### src/rtl/register_file.sv
// 16 x 18-bit register file: two combinational read ports, one write port,
// and an external input bus continuously loaded into register IN_REG.
module register_file #(
  parameter int DATA_W = 18,
  parameter int ADDR_W = 4,
  parameter int IN_REG = 15
) (
  input  logic              clk,
  input  logic              rst_n,
  input  logic [ADDR_W-1:0] read_addr1,
  input  logic [ADDR_W-1:0] read_addr2,
  input  logic [ADDR_W-1:0] write_addr,
  input  logic [DATA_W-1:0] write_data,
  input  logic              write_enable,
  input  logic [DATA_W-1:0] write_data_in,
  output logic [DATA_W-1:0] data_out1,
  output logic [DATA_W-1:0] data_out2
);

  localparam int Depth = 1 << ADDR_W;
  localparam logic [ADDR_W-1:0] InIdx = ADDR_W'(IN_REG);

  logic [DATA_W-1:0] regs_q [Depth];
  logic [DATA_W-1:0] regs_d [Depth];

  // Input bus loads first so a port write to IN_REG overrides it.
  always_comb begin
    regs_d = regs_q;
    regs_d[InIdx] = write_data_in;
    if (write_enable) begin
      regs_d[write_addr] = write_data;
    end
  end

  always_ff @(posedge clk) begin
    if (!rst_n) begin
      for (int i = 0; i < Depth; i++) begin
        regs_q[i] <= '0;
      end
    end else begin
      regs_q <= regs_d;
    end
  end

  assign data_out1 = regs_q[read_addr1];
  assign data_out2 = regs_q[read_addr2];

endmodule

### config.mk
export PLATFORM = ihp-sg13g2
export DESIGN_NAME = register_file
export DESIGN_NICKNAME = d
export VERILOG_FILES = /design/src/rtl/register_file.sv
export SDC_FILE = /design/constraint.sdc
export NUM_CORES = 1
export LEC_CHECK = 0
export BUFFER_PORTS_ARGS = -buffer_cell sg13g2_buf_2
export CORE_MARGIN = 22
export CORE_UTILIZATION = 55
export DETAILED_ROUTE_END_ITERATION = 7
export GPL_TIMING_DRIVEN = 0
export PLACE_DENSITY = 0.78
export SLEW_MARGIN = 25
export SYNTH_ARGS = -nofsm -noshare
export SYNTH_HDL_FRONTEND = slang
export SYNTH_SLANG_ARGS = --single-unit
export TNS_END_PERCENT = 50
### constraint.sdc
create_clock -name clk -period 0.9 [get_ports clk]
set_input_delay 0.045 -clock clk [delete_from_list [all_inputs] [get_ports clk]]
set_output_delay 0.045 -clock clk [all_outputs]
set_load 0.005 [all_outputs]
==> results of run 1 <==
worst reg2reg max path, stage by stage, from the launching register on:
cell      delay, ns
dfrbpq_2       0.19
buf_1          0.07
buf_1          0.08
buf_1          0.08
mux2_1         0.10
and2_1         0.09
metrics by stage:
stage               hold WS, ns  util (%)
floorplan                 0.244         -
global placement          0.308      59.9
detailed placement        0.311      61.5
CTS                     0.00330      68.3
global route            0.00271      69.0
finish                   0.0210      69.0
synth_stat cells:
master and count:
a22oi_1 72, and2_1 290, buf_1 53, buf_16 15
buf_2 29, buf_4 23, buf_8 38, dfrbpq_1 288
dlygate4sd1_1 1, mux2_1 270, mux2_2 18, mux4_1 144
nand2_1 36, nand2_2 1, nand2b_2 3, nand3_1 1
nand3b_1 2, nor2_1 8, nor2_2 3, nor2b_1 4
nor3_1 1, nor3_2 5, nor4_2 1, tiehi 1
report_power, final:
| group | switching [mW] | internal (mW) |
|---|---|---|
| Clock | 4.00 | 7.17 |
| Combinational | 1.38 | 1.60 |
| Sequential | 0.0925 | 17.6 |
| Total | 5.47 | 26.4 |
logic make-up after synthesis:
kind of cell	after synthesis	synth area share (%)
other cells	1	0.0231
flops	288	44.9
simple gates	355	10.2
buf+inv	159	8.18
compound gates	72	2.48
mux	432	34.2
layout by cell type (no fill, tap or decap):
master,Yosys,final
buf_2,29,115
dlygate4sd1_1,1,1
nand2_1,36,10
dfrbpq_1,288,202
dfrbpq_2,0,86
buf_4,23,44
a22oi_1,72,72
buf_1,53,99
nand3_1,1,1
tiehi,1,288
nor4_2,1,1
nor3_2,5,6
nor2b_1,4,4
mux4_1,144,144
and2_1,290,290
nand2_2,1,27
mux2_1,270,270
nand2b_2,3,3
nor2_1,8,2
nand3b_1,2,2
nor2_2,3,9
buf_8,38,98
buf_16,15,65
mux2_2,18,18
dlygate4sd3_1,0,19
per-layer routing:
layer | GRT usage [%] | wire length [um] | part of all wire (%)
Metal3 | 21.2 | 36400 | 45
Metal5 | 0.111 | 311 | 0.38
Metal2 | 30.9 | 40300 | 50
Metal4 | 0.831 | 4360 | 5.4
path summary, 6_finish.rpt:
kind | end | cells after the start
max reg2reg | regs_q[161] | 5
min reg2reg | regs_q[28] | 2
min | regs_q[31] | 3
max | data_out1[2] | 7
cell type report:
cell class	count	area [um^2]	area share [%]
Sequential cell	288	14300	36.4
Buffer	159	2730	6.96
Tie cell	288	2090	5.33
Timing Repair Buffer	233	3230	8.23
Clock buffer	49	2030	5.17
Multi-Input combinational cell	859	14900	37.9
timing repair:
action | CTS | global route
setup endpoints to repair | 295 | 179
setup buffers | 22 | 8
pin swaps | 65 | 38
endpoints found under the hold margin | 19 | 0
resized for setup | 305 | 74
hold buffers | 19 | 0
==> impl_results.md, run 1 <==
* Cell mode on critical path: buf_2
* H-tree lvl count at 3
* Status: finished, violations left
* Min-delay worst type: input port to flip-flop
* Setup ws final at -0.292 ns
* Share of cells above drive strength 1 at between 20 and 30%
* Hold_sp: write_data[13]
* Post-synthesis cell type count at 24
* Max Clock Freq at roughly 840 MHz
* Required time of the critical path at ~0.85 ns
* Sequential element share of the synthesized area at between 40% and 50%
* Initial antenna violation count at 0
* Number of global-route vias before repair at around 13000
* Synth top area share at between 40% and 50%
* P&R area growth vs syn at 24.7%
* Total Wirelength at 81400 um
* Pins over their fanout limit at 0
* Worst Path Arrival at ~1.2 ns
* Critical Path Fanout Max at 8
* Avg Cell Area, Syn at around 24 um^2
* Fillers at around 2300
* Setup TNS Final at -7.91 ns
* Worst slack at placement at -0.899 ns
* Worst setup path startpoint: read_addr1[2]
* Slew Viols, Final at 0
* Worst path max stage delay at roughly 0.26 ns
* CTS Sinks at around 290
* CTS clock-pin slew for the worst setup and hold paths at ~0.03 ns
* First-pass GRT wire length at between 100000 and 150000 um
* Die width at 283 um
* PortBufs at roughly 60
* Final hold vios at 0
* Leakage Power at between 1000 and 1500 nW
* Overall Global Routing Usage at between 10 and 15%
* MaxCap Viol Count at 0
* CTS tree: built
* Critical Path Start Type: input port
* CP cell instances: buf_1 -> buf_2 -> buf_8 -> mux4_1 -> a22oi_1 -> nand2_1 -> buf_2
* Largest regs: regs_q (288)
* Worst path buffer plus inverter count at 4
* Count of warnings emitted by yosys at 1
* Max reg flops at around 290
* Num rows at 63
* Failing checks: setup timing
* Final setup fails at 36
* Post-DP HPWL at 63800 um
* CP Class: input port to output port
* Slew headroom at slightly below 90%
* Total global routing overflow at 0
* Placed cell areas at 35000 um^2
* Worst skew pair latency at 0.31 ns
* Mapped Area at approximately 31000 um^2
* Crit share post-route at 132%
* # diodes at 0
* RSZ-0062 raised after global routing: true
* Tap cell count at 0
* Delay-heaviest family, CP: buffers and inverters
* Critical path's slowest cell: mux4_1
* Drc violations at 0
* Most flop-heavy register: regs_q
* CTS buffer count at 45
* Vias at between 10000 and 15000
* Crit path capture type: output port
* Antenna Nets Post-Route at 0
* 1st-iter DRT viols at a little under 1000
* Via/cell ratio at roughly 6.7
* Ranking of synthesized cells by area: dfrbpq_1, mux4_1, mux2_1, and2_1, buf_8
* Synth area leader: dfrbpq_1
* Pwr Density at a little over 800 nW/um^2
* R2r startpoint: regs_q[161]
* Tmin final at around 1.2 ns
* Maximum root-to-sink buffer count at 3
* Initial core utilization at between 50% and 60%
* Largest net degree at the start of global routing at 11
* Worst slew pin tran at between 0.3 and 0.4 ns
* Final net count at about 1900
* GP Congestion at approximately 0.51
* Number of synthesized register bits at between 200 and 300
* Initial DRT Pass Iterations at 5
* Avg WL per Cell at around 43 um
* Worst IR Drop VDD at just under 0.009 V
* Cells after synthesis at ~1300
* Clock Tree Root: buf_8
* Worst Clk Skew at 0 ns
* Core Area at 56800 um^2
* Die Height at about 280 um
* Final non-filler cell total at 1876
* Die area at between 80000 and 90000 um^2
* Power Total at around 32 mW
* IO Count at a little under 90
* Reg-to-reg slack, setup at around 0.17 ns
* Final Cell Area at about 39000 um^2
* Dpl cells at 1778
No activity file was read; power rests on OpenSTA's default activity.
==> run 2: changes to the inputs <==
==> constraint.sdc (replaced) <==
create_clock -name clk -period 0.9 [get_ports clk]
set_input_delay 0.135 -clock clk [delete_from_list [all_inputs] [get_ports clk]]
set_output_delay 0.135 -clock clk [all_outputs]
set_load 0.005 [all_outputs]
==> run 2 against run 1 <==
  * The flow still finishes with violations (setup timing)
  * Global-route usage is 0.39 points higher
  * Critical path type is now flip-flop to output port
  * Die area stayed put
  * Clock power hardly changed
  * Sequential share of layout area is 1.4 points lower
  * Maximum frequency is 8.4% lower
  * Critical endpoint is now data_out2[6]
  * Clock-buffer cell count stayed put
  * Cell count is 1.1% higher
  * Wire length is 3.5% higher
  * Setup slack worse by 0.11 ns
  * Largest cell class unchanged
==> impl_results.md, run 2 (same netlist as run 1, synthesis figures left out) <==
* Max reg flops at ~290
* CTS clock-pin slew for the worst setup and hold paths at approximately 0.03 ns
* Largest net degree at the start of global routing at 11
* Initial core utilization at 55.3%
* Worst path buffer plus inverter count at 1
* Worst skew pair latency at about 0.3 ns
* Pwr Density at ~800 nW/um^2
* Final setup fails at 53
* Crit path capture type: output port
* Drc violations at 0
* Final non-filler cell total at 1897
* Worst path max stage delay at about 0.22 ns
* Dpl cells at about 1800
* Via/cell ratio at approximately 6.8
* Setup ws final at -0.401 ns
* Overall Global Routing Usage at around 13%
* Most flop-heavy register: regs_q
* Worst Clk Skew at 0 ns
* Avg WL per Cell at between 40 and 50 um
* Slew headroom at between 80% and 90%
* CP cell instances: mux4_1 -> a22oi_1 -> nand2_2 -> buf_2
* Vias at ~13000
* # diodes at 0
* Core Area at roughly 57000 um^2
* Num rows at 63
* 1st-iter DRT viols at between 900 and 1000
* Leakage Power at about 1400 nW
* Depth of the most critical reg-to-reg path at 5
* Power Total at 32.2 mW
* Final hold vios at 0
* CTS Sinks at roughly 290
* Antenna Nets Post-Route at 0
* WP depth at 4
* Setup TNS Final at -11.15 ns
* Slew Viols, Final at 0
* Worst Path Arrival at 1.17 ns
* CP Class: flip-flop to output port
* WHS Path Cells at 3
* Tap cell count at 0
* Status: finished, violations left
* Critical path's slowest cell: a22oi_1
* Largest regs: regs_q (288)
* Maximum root-to-sink buffer count at 3
* MaxCap Viol Count at 0
* Die width at ~280 um
* Worst slew pin tran at 0.274 ns
* FF+latch area at roughly 14000 um^2
* Critical Path Fanout Max at 3
* Total Wirelength at around 84000 um
* IO Count at a little under 90
* Number of global-route vias before repair at ~13000
* P&R area growth vs syn at 30.0%
* Max Clock Freq at 769 MHz
* Commonest non-fill, non-tap cell in the layout: and2_1
* First-pass GRT wire length at 117000 um
* Total global routing overflow at 0
* Die area at around 80000 um^2
* Critical Path Start Type: flip-flop
* Tmin final at 1.30 ns
* GP Congestion at 0.513
* H-tree lvl count at 3
* Required time of the critical path at 0.76 ns
* PortBufs at a little under 60
* Min-delay worst type: input port to flip-flop
* Final net count at approximately 1900
* Post-DP HPWL at approximately 64000 um
* Worst IR Drop VDD at about 0.016 V
* Initial DRT Pass Iterations at 5
* Clock Tree Root: buf_8
* Crit share post-route at 145%
* Failing checks: setup timing
* Worst hold slack at a little over 0.09 ns
* Initial antenna violation count at 0
* Hold Buf Count CTS at 0
* CTS tree: built
* Fillers at between 2000 and 2500
* Die Height at about 280 um
* Multi-input logic area at about 15000 um^2
* Commonest cells after routing, fill and taps aside: and2_1, tiehi, mux2_1
* Delay-heaviest family, CP: compound AO/OA/AOI/OAI gates
* Final Cell Area at around 40000 um^2
* Share of cells above drive strength 1 at about a quarter
* CTS buffer count at between 40 and 50
* Pins over their fanout limit at 0
* Placed cell areas at approximately 36000 um^2
* RSZ-0062 raised after global routing: true
-- run 2: cell types whose count changed in the layout (fill, tap and decap cells not counted) --
cell / before / now
nor2b_1: 4 / 3
buf_2: 115 / 94
buf_1: 99 / 114
buf_4: 44 / 43
dfrbpq_2: 86 / 92
buf_16: 65 / 108
dlygate4sd3_1: 19 / 0
buf_8: 98 / 102
dfrbpq_1: 202 / 196
nor2b_2: 0 / 1
-- run 2: area by class of cell --
type / count / area share (%)
Multi-Input combinational cell: 859 / 36.4
Sequential cell: 288 / 34.9
Timing Repair Buffer: 254 / 10.1
Buffer: 159 / 8.44
Tie cell: 288 / 5.11
Clock buffer: 49 / 4.96
-- run 2: what timing repair did --
item,CTS,global route
gates resized for setup,387,90
setup endpoints to repair,321,204
hold endpoints to repair,0,0
setup buffers,41,29
pin swaps,75,57
-- run 2: final timing paths --
| kind | startpoint | to | slack (ns) |
|---|---|---|---|
| worst max-delay path | regs_q[24] | data_out2[6] | -0.40 |
| worst min register to register | regs_q[28] | regs_q[28] | 0.39 |
| worst max register to register | regs_q[144] | regs_q[144] | 0.20 |
| worst min-delay path | write_data_in[2] | regs_q[2] | 0.09 |
-- run 2: worst reg2reg max path, stage delays in order, from the launching register on --
cell and delay (ns):
dfrbpq_2 0.19, buf_8 0.08, buf_1 0.06, buf_1 0.07, mux2_1 0.12, and2_1 0.08
-- run 2: stage by stage --
stage / utilization (%) / worst slack (ns)
2_1_floorplan: - / -0.115
3_3_place_gp: 60.9 / -0.596
3_5_place_dp: 62.5 / -0.957
4_1_cts: 70.6 / -0.370
5_1_grt: 71.9 / -0.412
6_report: 71.9 / -0.401
-- run 2: power breakdown --
part           total [mW]  internal, mW  switching, mW
Clock                11.2          7.17           4.06
Combinational        3.26          1.83           1.43
Sequential           17.7          17.6         0.0932
-- run 2: per-layer routing --
metal | global-route usage (%) | vias up | wire, um
Metal5 | 0 | - | 77
Metal4 | 0.857 | 13 | 4470
Metal3 | 21.7 | 568 | 37900
Metal2 | 32.0 | 6214 | 41800
Metal1 | - | 6032 | -
==> run 3: changes to the inputs <==
--- a/config.mk
+++ b/config.mk
@@ -5,12 +5,13 @@
 export SDC_FILE = /design/constraint.sdc
 export NUM_CORES = 1
 export LEC_CHECK = 0
+export ABC_AREA = 1
 export BUFFER_PORTS_ARGS = -buffer_cell sg13g2_buf_2
 export CORE_MARGIN = 22
 export CORE_UTILIZATION = 55
 export DETAILED_ROUTE_END_ITERATION = 7
 export GPL_TIMING_DRIVEN = 0
-export PLACE_DENSITY = 0.78
+export PLACE_DENSITY = 0.77
 export SLEW_MARGIN = 25
 export SYNTH_ARGS = -nofsm -noshare
 export SYNTH_HDL_FRONTEND = slang
==> run 3 against run 2 <==
  * The flow still finishes with violations (setup timing)
  * Maximum frequency decreased by 7.8%
  * Die area increased by 9.0%
  * Register-to-register slack got worse by 0.42 ns
  * Power increased by 8.4%
  * Utilization increased by 6.0 points
  * Critical path type is now input port to output port
==> impl_results.md, run 3 <==
* Largest regs: regs_q (288)
* Final hold vios at 0
* Drc violations at 0
* Min-delay worst type: input port to flip-flop
* Worst slack at placement at -1.08 ns
* Count of warnings emitted by yosys at 1
* Status: finished, violations left
* First-pass GRT wire length at roughly 200000 um
* Max Clock Freq at about 700 MHz
* Leakage Power at approximately 1400 nW
* Antenna Nets Post-Route at 0
* Clock Tree Root: buf_8
* Initial DRT Pass Iterations at 8
* RSZ-0062 raised after global routing: true
* Most flop-heavy register: regs_q
* 1st-iter DRT viols at ~3600
* Commonest non-fill, non-tap cell in the layout: nand2_1
* Total Wirelength at 150000 um
* Sequential element share of the synthesized area at just over 40%
* # diodes at 0
* Num rows at 66
* Tap cell count at 0
* Fillers at 2341
* Die area at between 80000 and 90000 um^2
* Worst Clk Skew at 0 ns
* CP Class: input port to output port
* Commonest register cell after synthesis: dfrbpq_1
* Pins over their fanout limit at 0
* Die width at 296 um
* Post-synth top cells: nand2_1, nand3_1, inv_1, a21oi_1, o21ai_1
* Worst skew pair latency at approximately 0.32 ns
* Number of synthesized register bits at ~290
* Metal4 wire len at ~31000 um
* Initial core utilization at between 50% and 60%
* Number of global-route vias before repair at roughly 22000
* Post-synthesis cell type count at 21
* Final non-filler cell total at 3440
* Worst Path Arrival at around 1.3 ns
* Crit path capture type: output port
* Slew Viols, Final at 0
* Final setup fails at 61
* Critical Path Start Type: input port
* Post-DP HPWL at approximately 110000 um
* Mapped Area at between 30000 and 40000 um^2
* CTS Sinks at roughly 290
* Maximum root-to-sink buffer count at 3
* Synth top area share at about two fifths
* Top-count cell post-synth: nand2_1
* Required time of the critical path at 0.76 ns
* Core Area at 62600 um^2
* Pwr Density at a little over 700 nW/um^2
* IO Count at 87
* MaxCap Viol Count at 0
* Commonest cells after routing, fill and taps aside: nand2_1, nand3_1, o21ai_1
* Largest net degree at the start of global routing at 11
* Synth area leader: dfrbpq_1
* Worst IR Drop VDD at around 0.043 V
* Cells after synthesis at roughly 2600
* Worst slew pin tran at between 0.3 and 0.4 ns
* P&R area growth vs syn at 40.2%
* Slew headroom at about 87%
* Total global routing overflow at 0
* Die Height at a little under 300 um
* Overall Global Routing Usage at around a fifth
* GP Congestion at between 0.6 and 0.7
* Tmin final at 1.41 ns
* Crit share post-route at 157%
* Avg WL per Cell at 43.7 um
* Via/cell ratio at 7.19
* CTS tree: built
* Dpl cells at 3189
* Setup ws final at -0.511 ns
* Initial antenna violation count at 0
* PortBufs at between 50 and 60
* Avg Cell Area, Syn at 13.3 um^2
* Setup TNS Final at -14.42 ns
* CTS buffer count at 45
* H-tree lvl count at 3
* Failing checks: setup timing
* DR WL Metal3 at between 50000 and 60000 um
* Max reg flops at about 290
* Vias at 24700
* Critical Path Fanout Max at 8
* Ranking of synthesized cells by area: dfrbpq_1, nand2_1, nand3_1, a21oi_1, o21ai_1
* Final net count at 3489
* CTS clock-pin slew for the worst setup and hold paths at approximately 0.030 ns
* Share of cells above drive strength 1 at between 20 and 30%
* Routed length on Metal2 at approximately 53000 um
[run 3: cell count changes after synthesis, moves of 290 or more]
cell and delta:
a21oi_1 +298, and2_1 -290, inv_1 +302, nand2_1 +619, nand3_1 +433, o21ai_1 +298
[run 3: final cells by class]
| cell class | instances | area, um^2 | share of cell area [%] |
|---|---|---|---|
| Sequential cell | 288 | 14200 | 29.1 |
| Tie cell | 288 | 2090 | 4.28 |
| Timing Repair Buffer | 486 | 7810 | 16.0 |
| Buffer | 252 | 5170 | 10.6 |
| Inverter | 311 | 2070 | 4.24 |
| Clock buffer | 49 | 2030 | 4.15 |
| Multi-Input combinational cell | 1766 | 15500 | 31.7 |
[run 3: cells by family after synthesis]
family,after synthesis,share of synthesized area (%)
flip-flops,288,40.5
AND/OR/NAND/NOR,1170,26.9
AO/OA/AOI/OAI,596,15.5
other,1,0.0208
buffers and inverters,564,17.0
[run 3: metrics by stage]
step	util [%]	total power [mW]	instance area (um^2)	hold slack, ns
6_report	78.0	34.9	48800	0.101
2_1_floorplan	-	20.1	36900	0.234
3_3_place_gp	59.8	21.4	37400	0.289
5_1_grt	78.0	35.2	48800	0.0734
3_5_place_dp	62.4	21.8	39100	0.295
4_1_cts	75.3	33.9	47200	0.0746
[run 3: path summary, 6_finish.rpt]
kind	cells after the start	start	slack, ns	to
max	11	read_addr2[2]	-0.51	data_out2[7]
min	3	write_data[3]	0.10	regs_q[75]
max reg2reg	12	regs_q[59]	-0.22	regs_q[59]
min reg2reg	2	regs_q[130]	0.30	regs_q[130]
[run 3: worst max-delay path, cell delays in order]
cell	delay, ns
buf_16	0.06
inv_8	0.03
buf_1	0.08
buf_2	0.11
buf_4	0.13
nand2_1	0.07
nand3_1	0.15
nand3_1	0.10
nand3_1	0.21
nand2_2	0.09
buf_2	0.09
[run 3: timing repair]
| action | 4_1_cts | 5_1_grt |
|---|---|---|
| setup endpoints to repair | 317 | 269 |
| resized for setup | 751 | 310 |
| endpoints found under the hold margin | 18 | 0 |
| setup buffers | 216 | 47 |
| pin swaps | 168 | 134 |
| hold buffers | 18 | 0 |
[run 3: routing by layer]
metal   vias to the layer above  share of wire [%]  GRT usage, %
Metal1                    10100                  -             -
Metal2                    10700                 35          43.0
Metal3                     3116                 38          31.7
Metal4                      855                 21          9.39
Metal5                        -                5.5          1.74
[run 3: power breakdown]
part / internal [mW] / switching, mW / total [mW]
logic: 2.30 / 3.37 / 5.67
registers: 17.7 / 0.100 / 17.8
clock network: 7.17 / 4.22 / 11.4
total: 27.2 / 7.69 / 34.9
